<file path="src/rtl/hazard_scoreboard_pkg.sv">
// Shared codes, select encodings, stage entry layouts and code-to-cycle helpers
// for the pipeline hazard scoreboard.
package hazard_scoreboard_pkg;

  localparam int REG_AW = 5;
  localparam int CNT_W  = 2;

  localparam logic [2:0] TUSE_NONE = 3'd0;
  localparam logic [2:0] TUSE_D    = 3'd1;
  localparam logic [2:0] TUSE_E    = 3'd2;
  localparam logic [2:0] TUSE_M    = 3'd3;

  localparam logic [2:0] TNEW_PC8  = 3'd0;
  localparam logic [2:0] TNEW_IMM  = 3'd1;
  localparam logic [2:0] TNEW_ALU  = 3'd2;
  localparam logic [2:0] TNEW_DM   = 3'd3;

  // One select encoding shared by every mux; E-stage and M-stage muxes never see FWD_E.
  localparam logic [1:0] FWD_NONE  = 2'd0;
  localparam logic [1:0] FWD_M     = 2'd1;
  localparam logic [1:0] FWD_W     = 2'd2;
  localparam logic [1:0] FWD_E     = 2'd3;

  typedef struct packed {
    logic [REG_AW-1:0] rs;
    logic [REG_AW-1:0] rt;
    logic [REG_AW-1:0] wreg;
    logic [CNT_W-1:0]  cnt;
  } e_entry_t;

  typedef struct packed {
    logic [REG_AW-1:0] rt;
    logic [REG_AW-1:0] wreg;
    logic [CNT_W-1:0]  cnt;
  } m_entry_t;

  typedef struct packed {
    logic [REG_AW-1:0] wreg;
    logic [CNT_W-1:0]  cnt;
  } w_entry_t;

  function automatic logic [CNT_W-1:0] tuse_cycles(input logic [2:0] code);
    case (code)
      TUSE_E:  return CNT_W'(1);
      TUSE_M:  return CNT_W'(2);
      default: return '0;
    endcase
  endfunction

  function automatic logic [CNT_W-1:0] tnew_cycles(input logic [2:0] code);
    case (code)
      TNEW_ALU: return CNT_W'(1);
      TNEW_DM:  return CNT_W'(2);
      default:  return '0;
    endcase
  endfunction

  function automatic logic [CNT_W-1:0] cnt_dec(input logic [CNT_W-1:0] c);
    return (c == '0) ? '0 : c - CNT_W'(1);
  endfunction

endpackage

</file>
<file path="src/rtl/hazard_scoreboard_if.sv">
// D-stage decode fields into the scoreboard and stall/forward selects out of it.
// No handshake: every signal is valid each cycle; outputs are combinational.
interface hazard_scoreboard_if;
  import hazard_scoreboard_pkg::*;

  logic [REG_AW-1:0] d_rs;
  logic [REG_AW-1:0] d_rt;
  logic [REG_AW-1:0] d_wreg;
  logic [2:0]        d_tuse_rs;
  logic [2:0]        d_tuse_rt;
  logic [2:0]        d_tnew;
  logic              stall;
  logic [1:0]        fwd_d_rs;
  logic [1:0]        fwd_d_rt;
  logic [1:0]        fwd_e_rs;
  logic [1:0]        fwd_e_rt;
  logic              fwd_m_rt;

  modport master (
    output d_rs, d_rt, d_wreg, d_tuse_rs, d_tuse_rt, d_tnew,
    input  stall, fwd_d_rs, fwd_d_rt, fwd_e_rs, fwd_e_rt, fwd_m_rt
  );

  modport slave (
    input  d_rs, d_rt, d_wreg, d_tuse_rs, d_tuse_rt, d_tnew,
    output stall, fwd_d_rs, fwd_d_rt, fwd_e_rs, fwd_e_rt, fwd_m_rt
  );
endinterface

</file>
<file path="src/rtl/hazard_scoreboard_match.sv">
// Resolves one source operand against the E/M/W writer entries: the nearest
// match decides both the stall request and the forward select.
module hazard_match
  import hazard_scoreboard_pkg::*;
(
  input  logic [REG_AW-1:0] r,
  input  logic              check,
  input  logic [CNT_W-1:0]  tuse,
  input  logic [REG_AW-1:0] e_wreg,
  input  logic [CNT_W-1:0]  e_cnt,
  input  logic [REG_AW-1:0] m_wreg,
  input  logic [CNT_W-1:0]  m_cnt,
  input  logic [REG_AW-1:0] w_wreg,
  input  logic [CNT_W-1:0]  w_cnt,
  output logic              stall_req,
  output logic [1:0]        fwd_sel
);

  logic live;
  logic hit_e, hit_m, hit_w;

  // A stage tied to wreg=0 by the parent is effectively absent.
  assign live  = check && (r != '0);
  assign hit_e = live && (e_wreg == r);
  assign hit_m = live && (m_wreg == r);
  assign hit_w = live && (w_wreg == r);

  always_comb begin
    stall_req = 1'b0;
    fwd_sel   = FWD_NONE;
    if (hit_e) begin
      stall_req = (e_cnt > tuse);
      if (e_cnt == '0) fwd_sel = FWD_E;
    end else if (hit_m) begin
      stall_req = (m_cnt > tuse);
      if (m_cnt == '0) fwd_sel = FWD_M;
    end else if (hit_w) begin
      stall_req = (w_cnt > tuse);
      if (w_cnt == '0) fwd_sel = FWD_W;
    end
  end

endmodule

</file>
<file path="src/rtl/hazard_scoreboard.sv">
// Writer scoreboard for the E/M/W stages: shadow entries with Tnew countdowns
// drive the D-freeze stall and the D/E/M forward-mux selects.
module hazard_scoreboard
  import hazard_scoreboard_pkg::*;
(
  input  logic               clk,
  input  logic               rst_n,
  hazard_scoreboard_if.slave bus
);

  e_entry_t e_q;
  m_entry_t m_q;
  w_entry_t w_q;

  logic [4:0] req;
  logic [1:0] sel_d_rs, sel_d_rt, sel_e_rs, sel_e_rt, sel_m_rt;
  logic       stall;

  // Operands already past D are tied to the largest Tuse, so they can never stall.
  localparam logic [CNT_W-1:0] TUSE_MAX = '1;
  localparam logic [REG_AW-1:0] NO_REG  = '0;

  hazard_match u_d_rs (
    .r(bus.d_rs), .check(bus.d_tuse_rs != TUSE_NONE), .tuse(tuse_cycles(bus.d_tuse_rs)),
    .e_wreg(e_q.wreg), .e_cnt(e_q.cnt), .m_wreg(m_q.wreg), .m_cnt(m_q.cnt),
    .w_wreg(w_q.wreg), .w_cnt(w_q.cnt), .stall_req(req[0]), .fwd_sel(sel_d_rs)
  );

  hazard_match u_d_rt (
    .r(bus.d_rt), .check(bus.d_tuse_rt != TUSE_NONE), .tuse(tuse_cycles(bus.d_tuse_rt)),
    .e_wreg(e_q.wreg), .e_cnt(e_q.cnt), .m_wreg(m_q.wreg), .m_cnt(m_q.cnt),
    .w_wreg(w_q.wreg), .w_cnt(w_q.cnt), .stall_req(req[1]), .fwd_sel(sel_d_rt)
  );

  hazard_match u_e_rs (
    .r(e_q.rs), .check(1'b1), .tuse(TUSE_MAX),
    .e_wreg(NO_REG), .e_cnt('0), .m_wreg(m_q.wreg), .m_cnt(m_q.cnt),
    .w_wreg(w_q.wreg), .w_cnt(w_q.cnt), .stall_req(req[2]), .fwd_sel(sel_e_rs)
  );

  hazard_match u_e_rt (
    .r(e_q.rt), .check(1'b1), .tuse(TUSE_MAX),
    .e_wreg(NO_REG), .e_cnt('0), .m_wreg(m_q.wreg), .m_cnt(m_q.cnt),
    .w_wreg(w_q.wreg), .w_cnt(w_q.cnt), .stall_req(req[3]), .fwd_sel(sel_e_rt)
  );

  hazard_match u_m_rt (
    .r(m_q.rt), .check(1'b1), .tuse(TUSE_MAX),
    .e_wreg(NO_REG), .e_cnt('0), .m_wreg(NO_REG), .m_cnt('0),
    .w_wreg(w_q.wreg), .w_cnt(w_q.cnt), .stall_req(req[4]), .fwd_sel(sel_m_rt)
  );

  assign stall        = |req;
  assign bus.stall    = stall;
  assign bus.fwd_d_rs = sel_d_rs;
  assign bus.fwd_d_rt = sel_d_rt;
  assign bus.fwd_e_rs = sel_e_rs;
  assign bus.fwd_e_rt = sel_e_rt;
  assign bus.fwd_m_rt = (sel_m_rt == FWD_W);

  // A stalled D slot enters E as an all-zero bubble; M and W keep draining.
  always_ff @(posedge clk or negedge rst_n) begin
    if (!rst_n) begin
      e_q <= '0;
      m_q <= '0;
      w_q <= '0;
    end else begin
      if (stall) begin
        e_q <= '0;
      end else begin
        e_q <= '{rs: bus.d_rs, rt: bus.d_rt, wreg: bus.d_wreg, cnt: tnew_cycles(bus.d_tnew)};
      end
      m_q <= '{rt: e_q.rt, wreg: e_q.wreg, cnt: cnt_dec(e_q.cnt)};
      w_q <= '{wreg: m_q.wreg, cnt: cnt_dec(m_q.cnt)};
    end
  end

endmodule

</file>
<file path="src/flat_wrapper.sv">
// flat-port wrapper written by rule: the top's interface ports become plain ports
module hazard_scoreboard_flat import hazard_scoreboard_pkg::*;
  (clk, rst_n, bus_d_rs, bus_d_rt, bus_d_wreg, bus_d_tuse_rs, bus_d_tuse_rt, bus_d_tnew, bus_stall, bus_fwd_d_rs, bus_fwd_d_rt, bus_fwd_e_rs, bus_fwd_e_rt, bus_fwd_m_rt);
  hazard_scoreboard_if bus_i ();
  input  logic clk;
  input  logic rst_n;
  input wire logic [$bits(bus_i.d_rs)-1:0] bus_d_rs;
  input wire logic [$bits(bus_i.d_rt)-1:0] bus_d_rt;
  input wire logic [$bits(bus_i.d_wreg)-1:0] bus_d_wreg;
  input wire logic [$bits(bus_i.d_tuse_rs)-1:0] bus_d_tuse_rs;
  input wire logic [$bits(bus_i.d_tuse_rt)-1:0] bus_d_tuse_rt;
  input wire logic [$bits(bus_i.d_tnew)-1:0] bus_d_tnew;
  output wire logic [$bits(bus_i.stall)-1:0] bus_stall;
  output wire logic [$bits(bus_i.fwd_d_rs)-1:0] bus_fwd_d_rs;
  output wire logic [$bits(bus_i.fwd_d_rt)-1:0] bus_fwd_d_rt;
  output wire logic [$bits(bus_i.fwd_e_rs)-1:0] bus_fwd_e_rs;
  output wire logic [$bits(bus_i.fwd_e_rt)-1:0] bus_fwd_e_rt;
  output wire logic [$bits(bus_i.fwd_m_rt)-1:0] bus_fwd_m_rt;
  assign bus_i.d_rs = bus_d_rs;
  assign bus_i.d_rt = bus_d_rt;
  assign bus_i.d_wreg = bus_d_wreg;
  assign bus_i.d_tuse_rs = bus_d_tuse_rs;
  assign bus_i.d_tuse_rt = bus_d_tuse_rt;
  assign bus_i.d_tnew = bus_d_tnew;
  assign bus_stall = bus_i.stall;
  assign bus_fwd_d_rs = bus_i.fwd_d_rs;
  assign bus_fwd_d_rt = bus_i.fwd_d_rt;
  assign bus_fwd_e_rs = bus_i.fwd_e_rs;
  assign bus_fwd_e_rt = bus_i.fwd_e_rt;
  assign bus_fwd_m_rt = bus_i.fwd_m_rt;
  hazard_scoreboard u_core (.clk(clk), .rst_n(rst_n), .bus(bus_i));
endmodule
</file>
<file path="config.mk">
export PLATFORM = ihp-sg13g2
export DESIGN_NAME = hazard_scoreboard_flat
export DESIGN_NICKNAME = d
export VERILOG_FILES = /design/src/rtl/hazard_scoreboard_pkg.sv /design/src/rtl/hazard_scoreboard_if.sv /design/src/rtl/hazard_scoreboard_match.sv /design/src/rtl/hazard_scoreboard.sv /design/src/flat_wrapper.sv
export SDC_FILE = /design/constraint.sdc
export NUM_CORES = 1
export LEC_CHECK = 0
export ABC_AREA = 1
export ABC_CLOCK_PERIOD_IN_PS = 2400
export BUFFER_PORTS_ARGS = -buffer_cell sg13g2_buf_4
export CAP_MARGIN = 10
export CORE_ASPECT_RATIO = 0.7
export CORE_MARGIN = 20
export CORE_UTILIZATION = 35
export DETAILED_ROUTE_END_ITERATION = 8
export PLACE_DENSITY_LB_ADDON = 0.15
export SETUP_SLACK_MARGIN = 0.02
export SYNTH_ARGS = -nofsm -noshare
export SYNTH_HDL_FRONTEND = slang
export SYNTH_SLANG_ARGS = --single-unit
export TNS_END_PERCENT = 1
</file>
<file path="constraint.sdc">
create_clock -name clk -period 2.4 [get_ports clk]
set_input_delay 0.12 -clock clk [delete_from_list [all_inputs] [get_ports clk]]
set_output_delay 0.12 -clock clk [all_outputs]
set_load 0.1 [all_outputs]
</file>
## After elaboration in Yosys (flattened, before gate mapping)

Index checks and enable logic that the tools add are counted.

| storage, ports and cells | value |
|---|---|
| bits in latches | 0 |
| memory bits (read-only) | 0 |
| bits of input ports | 26 |
| logic and storage cells | 104 |
| bits in writable memories | 0 |
| memories kept | 0 |
| register bits | 36 |

| cells by class | value |
|---|---|
| $mul | 0 |
| add/sub/neg operators | 2 |
| div/mod/pow operators | 0 |
| bitwise operators | 0 |
| $lt $le $gt $ge | 8 |
| muxes and demuxes | 37 |
| reduce and logical (&&, ||, !) cells | 30 |
| equality and inequality tests | 18 |
| shift operators | 0 |

Operators with widths:

| kind | number |
|---|---|
| 5-bit == test | 11 |
| 2-bit 2-to-1 mux | 18 |
| 5-bit nonzero test | 5 |
| 3-bit by 2-bit == test with 1-bit output (second input constant) | 6 |
| 17-bit 2-to-1 mux | 1 |
| 1-bit logical AND | 16 |
| 5-bit logical NOT | 3 |
| 1-bit 2-to-1 mux | 15 |
| 2-bit > comparator | 6 |
| 2-bit one-hot mux with 2 select lines | 3 |
| 2-bit logical NOT | 3 |
| 3-bit nonzero test | 2 |
| 5-bit OR reduction | 1 |
| 2-bit > comparator (second input constant) | 2 |
| 2-bit by 1-bit subtractor with 2-bit output (second input constant) | 2 |
| 2-bit == test (second input constant) | 1 |

## Logic depth before layout (Yosys ltp)

Gate-level depths: netlist (run 1).

| logic depth | value |
|---|---|
| word-level depth | 8 |
| gate-level depth with buffers | 12 |

## By module

Synthesis (run 1) repeated with hierarchy kept, for this count alone.

| unflattened totals | value |
|---|---|
| cell total of the unflattened synthesis | 392 |
| area, all modules | 5275.9 um2 |

Modules (own cells, without submodules):

| module | instances | area each (um2) | seq. area each (um2) | cells each |
|---|---|---|---|---|
| hazard_match | 5 | 615.0 | 0.0 | 62 |
| hazard_scoreboard | 1 | 2200.9 | 1763.6 | 82 |

## Worst setup path after synthesis (run 1)

No wires, ideal clock.

| timing | value |
|---|---|
| path type | register -> output |
| start | register u_core.w_q[1] in the netlist's numbering |
| end | output port bus_fwd_e_rt[1] |
| setup slack | 476 ps |
| arrival | 1804 ps |
| stages on the path, launching flop included | 6 |
| path through | dfrbpq_1 -> nor2_1 -> inv_1 -> a21oi_1 -> nand4_1 -> nor4_1 |

| between the ends | value |
|---|---|
| longest elaborated chain between the ends | 5 |

Ends and longest elaborated chain:

| item | line | source |
|---|---|---|
| start, declared | hazard_scoreboard.sv:13 | `w_entry_t w_q;` |
| start signal, assigned | hazard_scoreboard.sv:74 | `w_q <= '{wreg: m_q.wreg, cnt: cnt_dec(m_q.cnt)};` |
| 2-bit logical NOT | hazard_scoreboard_match.sv:39 | `if (w_cnt == '0) fwd_sel = FWD_W;` |
| 2-bit 2-to-1 mux | hazard_scoreboard_match.sv:39 |  |
| 2-bit 2-to-1 mux | hazard_scoreboard_match.sv:37 | `end else if (hit_w) begin` |
| 2-bit 2-to-1 mux | hazard_scoreboard_match.sv:34 | `end else if (hit_m) begin` |
| 2-bit 2-to-1 mux | hazard_scoreboard_match.sv:31 | `if (hit_e) begin` |
| end, declared | flat_wrapper.sv:17 | `output wire logic [$bits(bus_i.fwd_e_rt)-1:0] bus_fwd_e_rt;` |

No other way between the ends.

## Worst setup path after layout (run 1)

| timing | value |
|---|---|
| start | register u_core.m_q[6] in the netlist's numbering |
| end | output port bus_stall |

| between the ends | value |
|---|---|
| longest elaborated chain between the ends | 5 |
| elaborated cells between the ends (all ways) | 17 |
| those cells by class | eq/ne (4); mux (8); reduce/logical (5) |

Ends and longest elaborated chain:

| item | line | source |
|---|---|---|
| start, declared | hazard_scoreboard.sv:12 | `m_entry_t m_q;` |
| start signal, assigned | hazard_scoreboard.sv:73 | `m_q <= '{rt: e_q.rt, wreg: e_q.wreg, cnt: cnt_dec(e_q.cnt)};` |
| 5-bit == test | hazard_scoreboard_match.sv:25 | `assign hit_m = live && (m_wreg == r);` |
| 1-bit logical AND | hazard_scoreboard_match.sv:25 |  |
| 1-bit 2-to-1 mux | hazard_scoreboard_match.sv:34 |  |
| 1-bit 2-to-1 mux | hazard_scoreboard_match.sv:31 |  |
| 5-bit OR reduction (*) | hazard_scoreboard.sv:53 | `assign stall = \|req;` |
| end, declared | flat_wrapper.sv:13 | `output wire logic [$bits(bus_i.stall)-1:0] bus_stall;` |

Every way passes the cells marked *; elsewhere a longest branch is shown, timed or not.

==> results of run 1 <==
-- layout make-up --
cell class	instances	area, um2	share of cell area, %
multi-input combinational	188	1970	43.0
sequential	36	1760	38.5
timing repair buffer	42	561	12.3
clock buffer	9	131	2.85
inverter	22	131	2.85
clock inverter	4	21.8	0.476
-- worst min-delay path by stage --
| stage | start | to | slack (ns) | depth (start not counted) |
|---|---|---|---|---|
| 6_report | bus_d_wreg[2] | u_core.e_q[4]$_DFF_PN0_ | 0.04 | 2 |
| 5_1_grt | bus_d_wreg[2] | u_core.e_q[4]$_DFF_PN0_ | 0.003 | 2 |
| 4_1_cts | bus_d_wreg[3] | u_core.e_q[5]$_DFF_PN0_ | 0.03 | 2 |
| 3_5_place_dp | u_core.e_q[2]$_DFF_PN0_ | u_core.m_q[2]$_DFF_PN0_ | 0.24 | 0 |
| 3_3_place_gp | u_core.e_q[5]$_DFF_PN0_ | u_core.m_q[5]$_DFF_PN0_ | 0.24 | 0 |
| 2_1_floorplan | bus_d_rs[4] | u_core.e_q[16]$_DFF_PN0_ | 0.21 | 1 |
-- power groups by stage --
stage / logic [mW] / registers, mW / clock network [mW]
2_1_floorplan: 0.159 / 0.886 / 0
3_3_place_gp: 0.231 / 0.901 / 0
3_5_place_dp: 0.231 / 0.901 / 0
4_1_cts: 0.232 / 0.892 / 0.298
5_1_grt: 0.251 / 0.897 / 0.325
6_report: 0.231 / 0.892 / 0.291
-- metal layers --
metal	vias to the layer above	part of all wire, %	track usage (%)
Metal3	10	55	10.1
Metal2	756	45	11.0
Metal4	0	0.26	0
Metal1	935	-	-
Metal5	-	0	0
-- worst max-delay path: cells and delay by family, from the launching register on --
family                    cells  cell delay [ns]
and+or+nand+nor               8             0.61
DFF                           1             0.29
buffers and inverters         1             0.19
xor gates and xnor gates      1             0.14
-- metrics by stage --
step,cell area (um2),hold WS [ns],worst slack (ns)
after floorplan,3890,0.210,0.476
after global placement,4420,0.239,0.983
after detailed placement,4420,0.238,0.995
after CTS,4580,0.0252,0.822
after global routing,4580,0.00336,0.697
final,4580,0.0383,0.825
-- synthesized netlist by cell type --
library cell and n:
sg13g2_dfrbpq_1 36, sg13g2_xnor2_1 26, sg13g2_nand2_1 25, sg13g2_nor2_1 24, sg13g2_xor2_1 20, sg13g2_inv_1 18
sg13g2_nand3_1 17, sg13g2_nor2b_2 12, sg13g2_nor2b_1 10, sg13g2_nor3_1 9, sg13g2_a21oi_1 8, sg13g2_o21ai_1 7
sg13g2_nor4_1 6, sg13g2_nand2_2 5, sg13g2_nand2b_1 4, sg13g2_nand4_1 4, sg13g2_a22oi_1 3, sg13g2_inv_2 3
sg13g2_and2_1 2, sg13g2_nand3b_1 2, sg13g2_nor2_2 2, sg13g2_nor3_2 2, sg13g2_buf_8 1, sg13g2_inv_4 1
-- state kept, by name, summed over array words and instances, names as in the netlist --
signal      flops
u_core.e_q     17
u_core.w_q      7
u_core.m_q     12
-- cell families after synthesis --
logic type / Yosys count / share of synthesized area, %
buf+inv: 23 / 3.97
flops: 36 / 45.4
xor+xnor: 46 / 17.2
compound gates: 18 / 4.34
simple gates: 124 / 29.1
==> tab_implementation.tex, run 1 <==
\begin{tabular}{lr}
\hline
Metric & Value \\
\hline
\multicolumn{2}{l}{\textbf{Run status}} \\
\quad Status & complete, no violations \\
\multicolumn{2}{l}{\textbf{Finish}} \\
\quad Core occupancy in the finished layout & 43.8\% \\
\quad Share of cells above drive strength 1 & 23.3\% \\
\quad Final std cells w/o fill & 301 \\
\quad Fillers & 643 \\
\quad Top library cells by usage in the layout, fill and taps aside & sg13g2\_buf\_4 (44), sg13g2\_dfrbpq\_1 (36), sg13g2\_xnor2\_1 (26), sg13g2\_nand2\_1 (25), sg13g2\_nor2\_1 (24) \\
\quad Net count of the finished layout & 325 \\
\quad ANT cells & 0 \\
\quad Layout overhead on the synthesized area & 17.7\% \\
\quad Leading cell type in the layout, fill and taps excluded & sg13g2\_buf\_4 \\
\multicolumn{2}{l}{\textbf{Worst setup path}} \\
\quad Worst setup endpoint & bus\_stall \\
\quad Data required, critical path & 2.28 ns \\
\quad Launching element of the worst setup path & u\_core.m\_q[6]\$\_DFF\_PN0\_ \\
\quad Maximum fanout encountered on the critical timing path & 7 \\
\quad Length in cells of the worst reg-to-reg path & 10 \\
\quad Worst-path cell chain & xnor2\_1 -> nand2\_1 -> nor2b\_2 -> nand3\_1 -> nor2\_1 -> nor2\_1 -> nand2\_2 -> nand2\_2 -> nand2\_2 -> buf\_4 \\
\quad Reg-to-reg critical path endpoint & u\_core.e\_q[2]\$\_DFF\_PN0\_ \\
\quad Worst path slowest cell & sg13g2\_dfrbpq\_1 \\
\quad Crit path launch type & register \\
\quad Kind of critical path & reg -> out \\
\quad Arrival time at the worst endpoint & 1.46 ns \\
\quad Flop2flop setup slack & 0.98 ns \\
\quad Crit-path max cell delay & 0.29 ns \\
\quad Cell repeated most along the worst path & sg13g2\_nand2\_2 \\
\quad Kind of capture point of the worst setup path & primary output \\
\quad Worst R2R Start & u\_core.m\_q[6]\$\_DFF\_PN0\_ \\
\multicolumn{2}{l}{\textbf{Die}} \\
\quad Die height & 128 um \\
\quad I/O pin count & 36 \\
\quad Initial Utilization & 37.2\% \\
\quad Standard cell core area & 10,500 um2 \\
\quad Width of the die & 166 um \\
\quad Floorplan die area & 21,300 um2 \\
\quad Tap cells & 0 \\
\quad Floorplan row count & 22 \\
\multicolumn{2}{l}{\textbf{Power and ir drop}} \\
\quad Worst IR drop on VDD & 4.68 mV \\
\quad Comb power frac & 16.4\% \\
\quad Leakage component of the power & 392 nW \\
\quad Clock power frac & 20.6\% \\
\quad P per Cell Area & 309 nW/um2 \\
\quad Portion of total power attributed to sequential cells & 63.1\% \\
\quad Sw Ratio & 22.2\% \\
\quad Total net switching power & 0.314 mW \\
\quad Pwr Total & 1.41 mW \\
\quad Internal power component & 1.10 mW \\
\multicolumn{2}{l}{\textbf{CTS}} \\
\quad Hold Buf Count CTS & 0 \\
\quad Total clock sinks & 36 \\
\quad CTS tree & built \\
\quad Clock-pin slew reported for the worst setup and hold paths after clock tree synthesis & 0.04 ns \\
\quad Number of buffers inserted to repair setup after CTS & 0 \\
\quad Insertion delay of the later-clocked pin in the worst-skew pair & 0.23 ns \\
\quad Max H-tree Level & 3 \\
\quad Cell at the root of the clock tree & sg13g2\_buf\_4 \\
\quad Max clock buf depth & 2 \\
\quad Resized Gates After CTS & 0 \\
\quad Number of buffers created by CTS & 9 \\
\multicolumn{2}{l}{\textbf{Placement}} \\
\quad Final HPWL from detailed placement & 6190 um \\
\quad Final Wtd Congestion & 0.515 \\
\quad Instance count after placement with tap cells included & 288 \\
\quad Number of port buffers & 35 \\
\multicolumn{2}{l}{\textbf{Timing}} \\
\quad Final number of setup-violating endpoints & 0 \\
\quad Slew @ Worst Pin & 0.326 ns \\
\quad Remaining max-slew budget at the tightest pin & 87.0\% \\
\quad Final Hold Violating Endpoints & 0 \\
\quad Maximum clock frequency & 0.635 GHz \\
\quad Post-route fraction of the period consumed by the critical path & 65.6\% \\
\quad Pins Over Slew Limit & 0 \\
\quad Max Clock Skew & 0.00501 ns \\
\quad Max-fanout violation count & 0 \\
\quad Total negative slack for setup checks & 0 ns \\
\quad Unrepaired setup endpoints after global routing & false \\
\quad Fin crit period & 1.58 ns \\
\multicolumn{2}{l}{\textbf{Logic synthesis}} \\
\quad Top post-synthesis cells by area & sg13g2\_dfrbpq\_1 (45\%), sg13g2\_xnor2\_1 (9.7\%), sg13g2\_xor2\_1 (7.5\%) \\
\quad Avg Inst Size Synth & 15.7 um2 \\
\quad Flop and latch count out of synthesis & 36 \\
\quad Number of warnings issued by yosys & 1 \\
\quad Syn Inst Count & 247 \\
\quad Part of the Yosys area used for sequential elements & 45.4\% \\
\quad Nets in the synthesized netlist & 273 \\
\quad Cell taking the most area after synthesis & sg13g2\_dfrbpq\_1 \\
\quad Synth unique cells & 24 \\
\quad Share of the synthesized area in the top cell type & 45.4\% \\
\quad Netlist area before placement & 3890 um2 \\
\multicolumn{2}{l}{\textbf{Global routing}} \\
\quad Global routing usage summed across all routing layers & 5.28\% \\
\quad Pin count of the biggest net entering global routing & 9 \\
\quad Vias in the first global route & 1,827 \\
\quad Number of antenna violations at the first check in global routing & 0 \\
\quad First-pass GRT wire length & 12,200 um \\
\quad Grt ovf & 0 \\
\multicolumn{2}{l}{\textbf{Detailed routing}} \\
\quad Detailed router's first-iteration violation count & 55 \\
\quad Wl on Metal2 & 3530 um \\
\quad Routed via count divided by cell count & 5.65 \\
\quad Router iterations before antenna repair & 4 \\
\quad Routed wire length on Metal4 & 20 um \\
\quad Via count & 1,701 \\
\quad DRC violation count after routing & 0 \\
\quad Metal3 routed wirelength & 4260 um \\
\quad Routed wire length & 7810 um \\
\quad Detail-routed net length per standard cell & 26.0 um \\
\quad Number of nets with antenna violations after detailed routing & 0 \\
\multicolumn{2}{l}{\textbf{Worst hold path}} \\
\quad Kind of path behind the tightest hold check & in -> reg \\
\multicolumn{2}{l}{\textbf{Run}} \\
\quad Max cap viols & 0 \\
\hline
\end{tabular}
No activity file was read; power rests on OpenSTA's default activity.
==> run 2: changes to the inputs <==
--- a/config.mk
+++ b/config.mk
@@ -6,7 +6,7 @@
 export NUM_CORES = 1
 export LEC_CHECK = 0
 export ABC_AREA = 1
-export ABC_CLOCK_PERIOD_IN_PS = 2400
+export ABC_CLOCK_PERIOD_IN_PS = 1610
 export BUFFER_PORTS_ARGS = -buffer_cell sg13g2_buf_4
 export CAP_MARGIN = 10
 export CORE_ASPECT_RATIO = 0.7
==> constraint.sdc (replaced) <==
create_clock -name clk -period 1.61 [get_ports clk]
set_input_delay 0.0805 -clock clk [delete_from_list [all_inputs] [get_ports clk]]
set_output_delay 0.0805 -clock clk [all_outputs]
set_load 0.1 [all_outputs]
==> run 2 against run 1 <==
  * Worst setup slack worse by 0.70 ns
  * Critical endpoint is now bus_fwd_e_rs[1]
  * Sequential cell count unchanged
  * Sequential power up 50%
  * Routed wire length is 4.3% higher
  * Critical path depth down 4
  * Design area grew 3.6%
  * Highest routed layer unchanged
  * Utilization grew 1.6 points
  * Sequential share of layout area is 1.1 points lower
  * Combinational power is 58% higher
  * Global-route usage hardly changed
  * Hold slack better by 0.0015 ns
  * Non-clock buffer count is 11 higher
==> tab_implementation.tex, run 2 (synthesis gave the netlist of run 1 again) <==
\begin{tabular}{lr}
\hline
Metric & Value \\
\hline
\multicolumn{2}{l}{\textbf{Run status}} \\
\quad Status & complete, no violations (unchanged) \\
\multicolumn{2}{l}{\textbf{Timing}} \\
\quad Maximum clock frequency & 0.671 GHz \\
\quad Unrepaired setup endpoints after global routing & true (was false) \\
\quad Max-fanout violation count & 0 (unchanged) \\
\quad Worst hold slack across all endpoints & 0.0398 ns (was 0.0383 ns) \\
\quad Least setup slack across all paths after layout & 0.121 ns (was 0.825 ns) \\
\quad Fin crit period & 1.49 ns \\
\quad Max Clock Skew & 0.00724 ns (was 0.00501 ns) \\
\quad Slew @ Worst Pin & 0.322 ns (was 0.326 ns) \\
\quad Pins Over Slew Limit & 0 (unchanged) \\
\quad Final Hold Violating Endpoints & 0 (unchanged) \\
\quad Remaining max-slew budget at the tightest pin & 87.2\% (was 87.0\%) \\
\quad Post-route fraction of the period consumed by the critical path & 92.5\% \\
\quad Final number of setup-violating endpoints & 0 (unchanged) \\
\multicolumn{2}{l}{\textbf{Die}} \\
\quad Standard cell core area & 10,500 um2 (unchanged) \\
\quad Floorplan row count & 22 (unchanged) \\
\quad Width of the die & 166 um (unchanged) \\
\quad Die height & 128 um (unchanged) \\
\quad Initial Utilization & 37.2\% (unchanged) \\
\quad Floorplan die area & 21,300 um2 (unchanged) \\
\quad Tap cells & 0 (unchanged) \\
\quad I/O pin count & 36 (unchanged) \\
\multicolumn{2}{l}{\textbf{Power and ir drop}} \\
\quad Worst IR drop on VDD & 9.05 mV (was 4.68 mV) \\
\quad Sw Ratio & 22.2\% (about the same) \\
\quad Clock power frac & 20.2\% (was 20.6\%) \\
\quad Total net switching power & 0.473 mW (was 0.314 mW) \\
\quad P per Cell Area & 449 nW/um2 (was 309 nW/um2) \\
\quad Comb power frac & 17.1\% (was 16.4\%) \\
\quad Leakage component of the power & 386 nW (was 392 nW) \\
\quad Internal power component & 1.66 mW (was 1.10 mW) \\
\quad Portion of total power attributed to sequential cells & 62.7\% (was 63.1\%) \\
\multicolumn{2}{l}{\textbf{Placement}} \\
\quad Final Wtd Congestion & 0.519 (was 0.515) \\
\quad Placement-stage worst setup slack & 0.164 ns (was 0.995 ns) \\
\quad Number of port buffers & 35 (unchanged) \\
\quad Instance count after placement with tap cells included & 290 (was 288) \\
\quad Final HPWL from detailed placement & 6320 um (was 6190 um) \\
\multicolumn{2}{l}{\textbf{Global routing}} \\
\quad Pin count of the biggest net entering global routing & 9 (unchanged) \\
\quad First-pass GRT wire length & 12,300 um (was 12,200 um) \\
\quad Number of antenna violations at the first check in global routing & 0 (unchanged) \\
\quad Vias in the first global route & 1,896 (was 1,827) \\
\quad Global routing usage summed across all routing layers & 5.32\% (was 5.28\%) \\
\quad Grt ovf & 0 (unchanged) \\
\multicolumn{2}{l}{\textbf{Detailed routing}} \\
\quad Wl on Metal2 & 3790 um (was 3530 um) \\
\quad Routed wire length on Metal4 & 82 um (was 20 um) \\
\quad Detail-routed net length per standard cell & 26.1 um (was 26.0 um) \\
\quad Metal3 routed wirelength & 4270 um (was 4260 um) \\
\quad Routed via count divided by cell count & 5.58 (was 5.65) \\
\quad Detailed router's first-iteration violation count & 58 (was 55) \\
\quad Router iterations before antenna repair & 4 (unchanged) \\
\quad DRC violation count after routing & 0 (unchanged) \\
\quad Number of nets with antenna violations after detailed routing & 0 (unchanged) \\
\quad Via count & 1,741 (was 1,701) \\
\quad Routed wire length & 8150 um (was 7810 um) \\
\multicolumn{2}{l}{\textbf{Finish}} \\
\quad Leading cell type in the layout, fill and taps excluded & sg13g2\_buf\_4 (unchanged) \\
\quad Biggest register & u\_core.e\_q (unchanged) \\
\quad Share of cells above drive strength 1 & 25.6\% (was 23.3\%) \\
\quad Net count of the finished layout & 336 (was 325) \\
\quad ANT cells & 0 (unchanged) \\
\quad Max reg flops & 17 (unchanged) \\
\quad Largest registers in the final layout & u\_core.e\_q (17), u\_core.m\_q (12), u\_core.w\_q (7) (unchanged) \\
\quad Final std cells w/o fill & 312 (was 301) \\
\quad Top library cells by usage in the layout, fill and taps aside & sg13g2\_buf\_4 (43), sg13g2\_dfrbpq\_1 (30), sg13g2\_xnor2\_1 (26), sg13g2\_nand2\_1 (25), sg13g2\_nor2\_1 (24) (was sg13g2\_buf\_4 (44), sg13g2\_dfrbpq\_1 (36), sg13g2\_xnor2\_1 (26), sg13g2\_nand2\_1 (25), sg13g2\_nor2\_1 (24)) \\
\quad Layout overhead on the synthesized area & 22.0\% (was 17.7\%) \\
\multicolumn{2}{l}{\textbf{Worst setup path}} \\
\quad Crit path launch type & register (unchanged) \\
\quad Arrival time at the worst endpoint & 1.41 ns (was 1.46 ns) \\
\quad Launching element of the worst setup path & u\_core.w\_q[1]\$\_DFF\_PN0\_ (was u\_core.m\_q[6]\$\_DFF\_PN0\_) \\
\quad Maximum fanout encountered on the critical timing path & 5 (was 7) \\
\quad Worst R2R Start & u\_core.m\_q[4]\$\_DFF\_PN0\_ (was u\_core.m\_q[6]\$\_DFF\_PN0\_) \\
\quad Kind of critical path & reg -> out (unchanged) \\
\quad Flop2flop setup slack & 0.22 ns (was 0.98 ns) \\
\quad Kind of capture point of the worst setup path & primary output (unchanged) \\
\quad Data required, critical path & 1.53 ns (was 2.28 ns) \\
\multicolumn{2}{l}{\textbf{CTS}} \\
\quad Max clock buf depth & 2 (unchanged) \\
\quad Clock-pin slew reported for the worst setup and hold paths after clock tree synthesis & 0.05 ns (was 0.04 ns) \\
\quad Number of buffers created by CTS & 9 (unchanged) \\
\quad CTS tree & built (unchanged) \\
\quad Max H-tree Level & 3 (unchanged) \\
\quad Total clock sinks & 36 (unchanged) \\
\quad Insertion delay of the later-clocked pin in the worst-skew pair & 0.23 ns (about the same) \\
\quad Cell at the root of the clock tree & sg13g2\_buf\_4 (unchanged) \\
\multicolumn{2}{l}{\textbf{Worst hold path}} \\
\quad Kind of path behind the tightest hold check & in -> async (was in -> reg) \\
\multicolumn{2}{l}{\textbf{Run}} \\
\quad Max cap viols & 0 (unchanged) \\
\hline
\end{tabular}
## run 2: area by class of cell
type                            count  area (um2)
Fill cell                         628        5720
Multi-Input combinational cell    188        1990
Sequential cell                    36        1770
Timing Repair Buffer               53         699
Clock buffer                        9         131
Inverter                           22         131
Clock inverter                      4        21.8
## run 2: worst max-delay path: stages (launching register included)
cell	delay (ns)
sg13g2_dfrbpq_1	0.22
sg13g2_nor2_1	0.28
sg13g2_nand3_1	0.14
sg13g2_nor4_1	0.15
sg13g2_nand4_1	0.12
sg13g2_nor2_1	0.09
sg13g2_buf_4	0.18
## run 2: worst paths after layout
check | endpoint | depth (start not counted)
worst min register to register | u_core.m_q[3]$_DFF_PN0_ | 0
worst max register to register | u_core.e_q[5]$_DFF_PN0_ | 11
worst max-delay path | bus_fwd_e_rs[1] | 6
max in group asynchronous | u_core.e_q[14]$_DFF_PN0_ | 3
worst min-delay path | u_core.m_q[1]$_DFF_PN0_ | 1
min in group clk | u_core.e_q[7]$_DFF_PN0_ | 2
## run 2: per-stage QoR
stage          area, um2  TNS, ns  power [mW]  utilization, %
2_1_floorplan       3900   -0.188        1.56               -
3_3_place_gp        4450        0        1.70            42.6
3_5_place_dp        4450        0        1.69            42.6
4_1_cts             4690        0        2.13            44.8
5_1_grt             4740        0        2.21            45.4
6_report            4740        0        2.13            45.4
## run 2: power by group through the flow
stage	clock network, mW	registers [mW]	logic (mW)
6_report	0.430	1.34	0.364
5_1_grt	0.475	1.34	0.393
4_1_cts	0.437	1.33	0.357
3_5_place_dp	0	1.35	0.348
3_3_place_gp	0	1.35	0.349
2_1_floorplan	0	1.32	0.238
## run 2: routing by layer
metal,up-vias,part of all wire (%),global-route usage (%)
Metal5,-,0,0
Metal3,9,52,10.2
Metal2,774,47,11.2
Metal4,0,1.0,0
Metal1,958,-,-
## run 2: what timing repair did
item	in CTS	in global routing
setup buffers	0	4
endpoints found under the hold margin	5	0
pin swaps	0	1
cloned	0	0
resized for setup	1	7
hold buffers	5	0
endpoints found under the setup margin	1	2
==> run 3: changes to the inputs <==
--- a/config.mk
+++ b/config.mk
@@ -12,7 +12,10 @@
 export CORE_ASPECT_RATIO = 0.7
 export CORE_MARGIN = 20
 export CORE_UTILIZATION = 35
+export CTS_BUF_LIST = sg13g2_buf_16
 export DETAILED_ROUTE_END_ITERATION = 8
+export GPL_ROUTABILITY_DRIVEN = 1
+export GPL_TIMING_DRIVEN = 0
 export PLACE_DENSITY_LB_ADDON = 0.15
 export SETUP_SLACK_MARGIN = 0.02
 export SYNTH_ARGS = -nofsm -noshare
==> run 3 against run 2 <==
  * Via count grew 1.3%
  * Combinational power shrank 2%
  * Total power grew 33%
  * Clock-buffer cell count is the same
  * Sequential power is essentially flat
  * First-iteration DRC count grew 5.2%
  * Largest cell class unchanged
==> tab_implementation.tex, run 3 (synthesis gave the netlist of run 1 again) <==
\begin{tabular}{lr}
\hline
Metric & Value \\
\hline
\multicolumn{2}{l}{\textbf{Timing}} \\
\quad Max Clock Skew & 0.00221 ns (was 0.00724 ns) \\
\quad Pins Over Slew Limit & 0 (unchanged) \\
\quad Remaining max-slew budget at the tightest pin & 86.7\% (was 87.2\%) \\
\quad Maximum clock frequency & 0.685 GHz (was 0.671 GHz) \\
\quad Slew @ Worst Pin & 0.335 ns (was 0.322 ns) \\
\quad Unrepaired setup endpoints after global routing & false (was true) \\
\quad Final Hold Violating Endpoints & 0 (unchanged) \\
\quad Post-route fraction of the period consumed by the critical path & 90.6\% (was 92.5\%) \\
\quad Worst hold slack across all endpoints & 0.0709 ns (was 0.0398 ns) \\
\quad Total negative slack for setup checks & 0 ns (unchanged) \\
\quad Max-fanout violation count & 0 (unchanged) \\
\quad Final number of setup-violating endpoints & 0 (unchanged) \\
\quad Fin crit period & 1.46 ns (was 1.49 ns) \\
\multicolumn{2}{l}{\textbf{Global routing}} \\
\quad Vias in the first global route & 1,845 (was 1,896) \\
\quad Grt ovf & 0 (unchanged) \\
\quad Number of antenna violations at the first check in global routing & 0 (unchanged) \\
\quad First-pass GRT wire length & 12,200 um (was 12,300 um) \\
\quad Pin count of the biggest net entering global routing & 9 (unchanged) \\
\quad Global routing usage summed across all routing layers & 5.31\% (was 5.32\%) \\
\multicolumn{2}{l}{\textbf{Die}} \\
\quad Initial Utilization & 37.2\% (unchanged) \\
\quad Width of the die & 166 um (unchanged) \\
\quad Tap cells & 0 (unchanged) \\
\quad Floorplan die area & 21,300 um2 (unchanged) \\
\quad I/O pin count & 36 (unchanged) \\
\quad Die height & 128 um (unchanged) \\
\quad Floorplan row count & 22 (unchanged) \\
\quad Standard cell core area & 10,500 um2 (unchanged) \\
\multicolumn{2}{l}{\textbf{Finish}} \\
\quad ANT cells & 0 (unchanged) \\
\quad Leading cell type in the layout, fill and taps excluded & sg13g2\_buf\_4 (unchanged) \\
\quad Largest registers in the final layout & u\_core.e\_q (17), u\_core.m\_q (12), u\_core.w\_q (7) (unchanged) \\
\quad Net count of the finished layout & 326 (was 336) \\
\quad Final std cells w/o fill & 302 (was 312) \\
\quad Max reg flops & 17 (unchanged) \\
\quad Share of cells above drive strength 1 & 27.2\% (was 25.6\%) \\
\quad Top library cells by usage in the layout, fill and taps aside & sg13g2\_buf\_4 (35), sg13g2\_dfrbpq\_1 (28), sg13g2\_xnor2\_1 (26), sg13g2\_nand2\_1 (25), sg13g2\_nor2\_1 (23) (was sg13g2\_buf\_4 (43), sg13g2\_dfrbpq\_1 (30), sg13g2\_xnor2\_1 (26), sg13g2\_nand2\_1 (25), sg13g2\_nor2\_1 (24)) \\
\quad Biggest register & u\_core.e\_q (unchanged) \\
\quad Layout overhead on the synthesized area & 26.7\% (was 22.0\%) \\
\multicolumn{2}{l}{\textbf{Placement}} \\
\quad Instance count after placement with tap cells included & 289 (was 290) \\
\quad Final Wtd Congestion & 0.513 (was 0.519) \\
\quad Number of port buffers & 35 (unchanged) \\
\quad Final HPWL from detailed placement & 6300 um (was 6320 um) \\
\multicolumn{2}{l}{\textbf{Worst setup path}} \\
\quad Kind of capture point of the worst setup path & primary output (unchanged) \\
\quad Maximum fanout encountered on the critical timing path & 8 (was 5) \\
\quad Length in cells of the worst reg-to-reg path & 11 (unchanged) \\
\quad Crit path launch type & register (unchanged) \\
\quad Arrival time at the worst endpoint & 1.38 ns (was 1.41 ns) \\
\quad Flop2flop setup slack & 0.16 ns (was 0.22 ns) \\
\quad Data required, critical path & 1.53 ns (about the same) \\
\quad Worst R2R Start & u\_core.w\_q[5]\$\_DFF\_PN0\_ (was u\_core.m\_q[4]\$\_DFF\_PN0\_) \\
\quad Kind of critical path & reg -> out (unchanged) \\
\quad Reg-to-reg critical path endpoint & u\_core.e\_q[10]\$\_DFF\_PN0\_ (was u\_core.e\_q[5]\$\_DFF\_PN0\_) \\
\multicolumn{2}{l}{\textbf{CTS}} \\
\quad Insertion delay of the later-clocked pin in the worst-skew pair & 0.16 ns (was 0.23 ns) \\
\quad Cell at the root of the clock tree & sg13g2\_buf\_16 (was sg13g2\_buf\_4) \\
\quad Clock-pin slew reported for the worst setup and hold paths after clock tree synthesis & 0.02 ns (was 0.05 ns) \\
\quad Max clock buf depth & 2 (unchanged) \\
\quad Number of buffers created by CTS & 9 (unchanged) \\
\quad Total clock sinks & 36 (unchanged) \\
\quad CTS tree & built (unchanged) \\
\quad Max H-tree Level & 3 (unchanged) \\
\multicolumn{2}{l}{\textbf{Power and ir drop}} \\
\quad Clock power frac & 39.9\% (was 20.2\%) \\
\quad Total net switching power & 0.563 mW (was 0.473 mW) \\
\quad Comb power frac & 12.6\% (was 17.1\%) \\
\quad Worst IR drop on VDD & 7.06 mV (was 9.05 mV) \\
\quad Internal power component & 2.26 mW (was 1.66 mW) \\
\quad Sw Ratio & 19.9\% (was 22.2\%) \\
\quad Leakage component of the power & 385 nW (was 386 nW) \\
\quad Portion of total power attributed to sequential cells & 47.5\% (was 62.7\%) \\
\quad P per Cell Area & 574 nW/um2 (was 449 nW/um2) \\
\multicolumn{2}{l}{\textbf{Worst hold path}} \\
\quad Min-Delay Endpoint & u\_core.e\_q[6]\$\_DFF\_PN0\_ \\
\quad Hold path start & bus\_d\_wreg[4] \\
\quad Kind of path behind the tightest hold check & in -> reg (was in -> async) \\
\quad Hold-critical path depth & 2 \\
\multicolumn{2}{l}{\textbf{Detailed routing}} \\
\quad Detailed router's first-iteration violation count & 61 (was 58) \\
\quad Routed via count divided by cell count & 5.84 (was 5.58) \\
\quad Via count & 1,763 (was 1,741) \\
\quad Router iterations before antenna repair & 4 (unchanged) \\
\quad DRC violation count after routing & 0 (unchanged) \\
\quad Routed wire length & 7960 um (was 8150 um) \\
\quad Number of nets with antenna violations after detailed routing & 0 (unchanged) \\
\quad Detail-routed net length per standard cell & 26.4 um (was 26.1 um) \\
\multicolumn{2}{l}{\textbf{Run status}} \\
\quad Status & complete, no violations (unchanged) \\
\multicolumn{2}{l}{\textbf{Run}} \\
\quad Max cap viols & 0 (unchanged) \\
\hline
\end{tabular}
==> run 3: cell count changes in the layout (fill, tap and decap cells not counted), moves of 2 or more <==
cell,previous run,this run
sg13g2_buf_1,10,5
sg13g2_buf_16,0,9
sg13g2_buf_2,3,1
sg13g2_buf_4,43,35
sg13g2_dfrbpq_1,30,28
sg13g2_dfrbpq_2,6,8
sg13g2_dlygate4sd3_1,5,0
==> run 3: metal layers <==
metal	track usage (%)	up-vias	wire, um
Metal1	-	937	-
Metal2	11.1	802	3510
Metal3	10.2	24	4400
Metal4	0	0	55
Metal5	0	-	0
==> run 3: worst max path at each step <==
stage | startpoint | end
6_report | u_core.w_q[5]$_DFF_PN0_ | bus_stall
4_1_cts | u_core.w_q[2]$_DFF_PN0_ | bus_stall
3_5_place_dp | u_core.m_q[3]$_DFF_PN0_ | u_core.e_q[10]$_DFF_PN0_
5_1_grt | u_core.w_q[1]$_DFF_PN0_ | bus_fwd_e_rs[1]
2_1_floorplan | u_core.w_q[3]$_DFF_PN0_ | bus_fwd_m_rt
3_3_place_gp | u_core.m_q[1]$_DFF_PN0_ | bus_stall
==> run 3: power groups by stage <==
stage               sequential [mW]  clock [mW]  combinational, mW
global placement               1.35           0              0.342
global route                   1.35        1.18              0.384
CTS                            1.34        1.15              0.353
detailed placement             1.34           0              0.351
floorplan                      1.32           0              0.238
finish                         1.34        1.13              0.356
==> run 3: repair_timing <==
item	4_1_cts	5_1_grt
resized for setup	8	5
endpoints found under the setup margin	9	9
setup buffers	0	0
hold buffers	0	0
pin swaps	0	0
==> run 3: final cells by class <==
class                           count  area [um2]
Multi-Input combinational cell    188        1980
Sequential cell                    36        1780
Clock inverter                      4        21.8
Buffer                              1        23.6
Fill cell                         610        5540
Timing Repair Buffer               42         577
Inverter                           22         131
Clock buffer                        9         408
==> run 3: per-stage QoR <==
| stage | worst slack (ns) | power, mW | utilization (%) | area [um2] |
|---|---|---|---|---|
| 6_report | 0.151 | 2.83 | 47.1 | 4920 |
| 3_3_place_gp | 0.183 | 1.69 | 42.1 | 4410 |
| 5_1_grt | 0.0248 | 2.92 | 47.1 | 4920 |
| 3_5_place_dp | -0.109 | 1.69 | 42.6 | 4460 |
| 4_1_cts | 0.0203 | 2.84 | 46.9 | 4900 |
| 2_1_floorplan | -0.188 | 1.56 | - | 3900 |
==> run 3: critical path: stages (launching register included) <==
cell and delay (ns):
sg13g2_dfrbpq_2 0.24, sg13g2_xnor2_1 0.11, sg13g2_nand3_1 0.09, sg13g2_nor3_1 0.17
sg13g2_nand3_1 0.13, sg13g2_nand2_2 0.06, sg13g2_nand2_2 0.05, sg13g2_nand2_2 0.06
sg13g2_buf_4 0.12, sg13g2_buf_8 0.09, sg13g2_buf_8 0.10
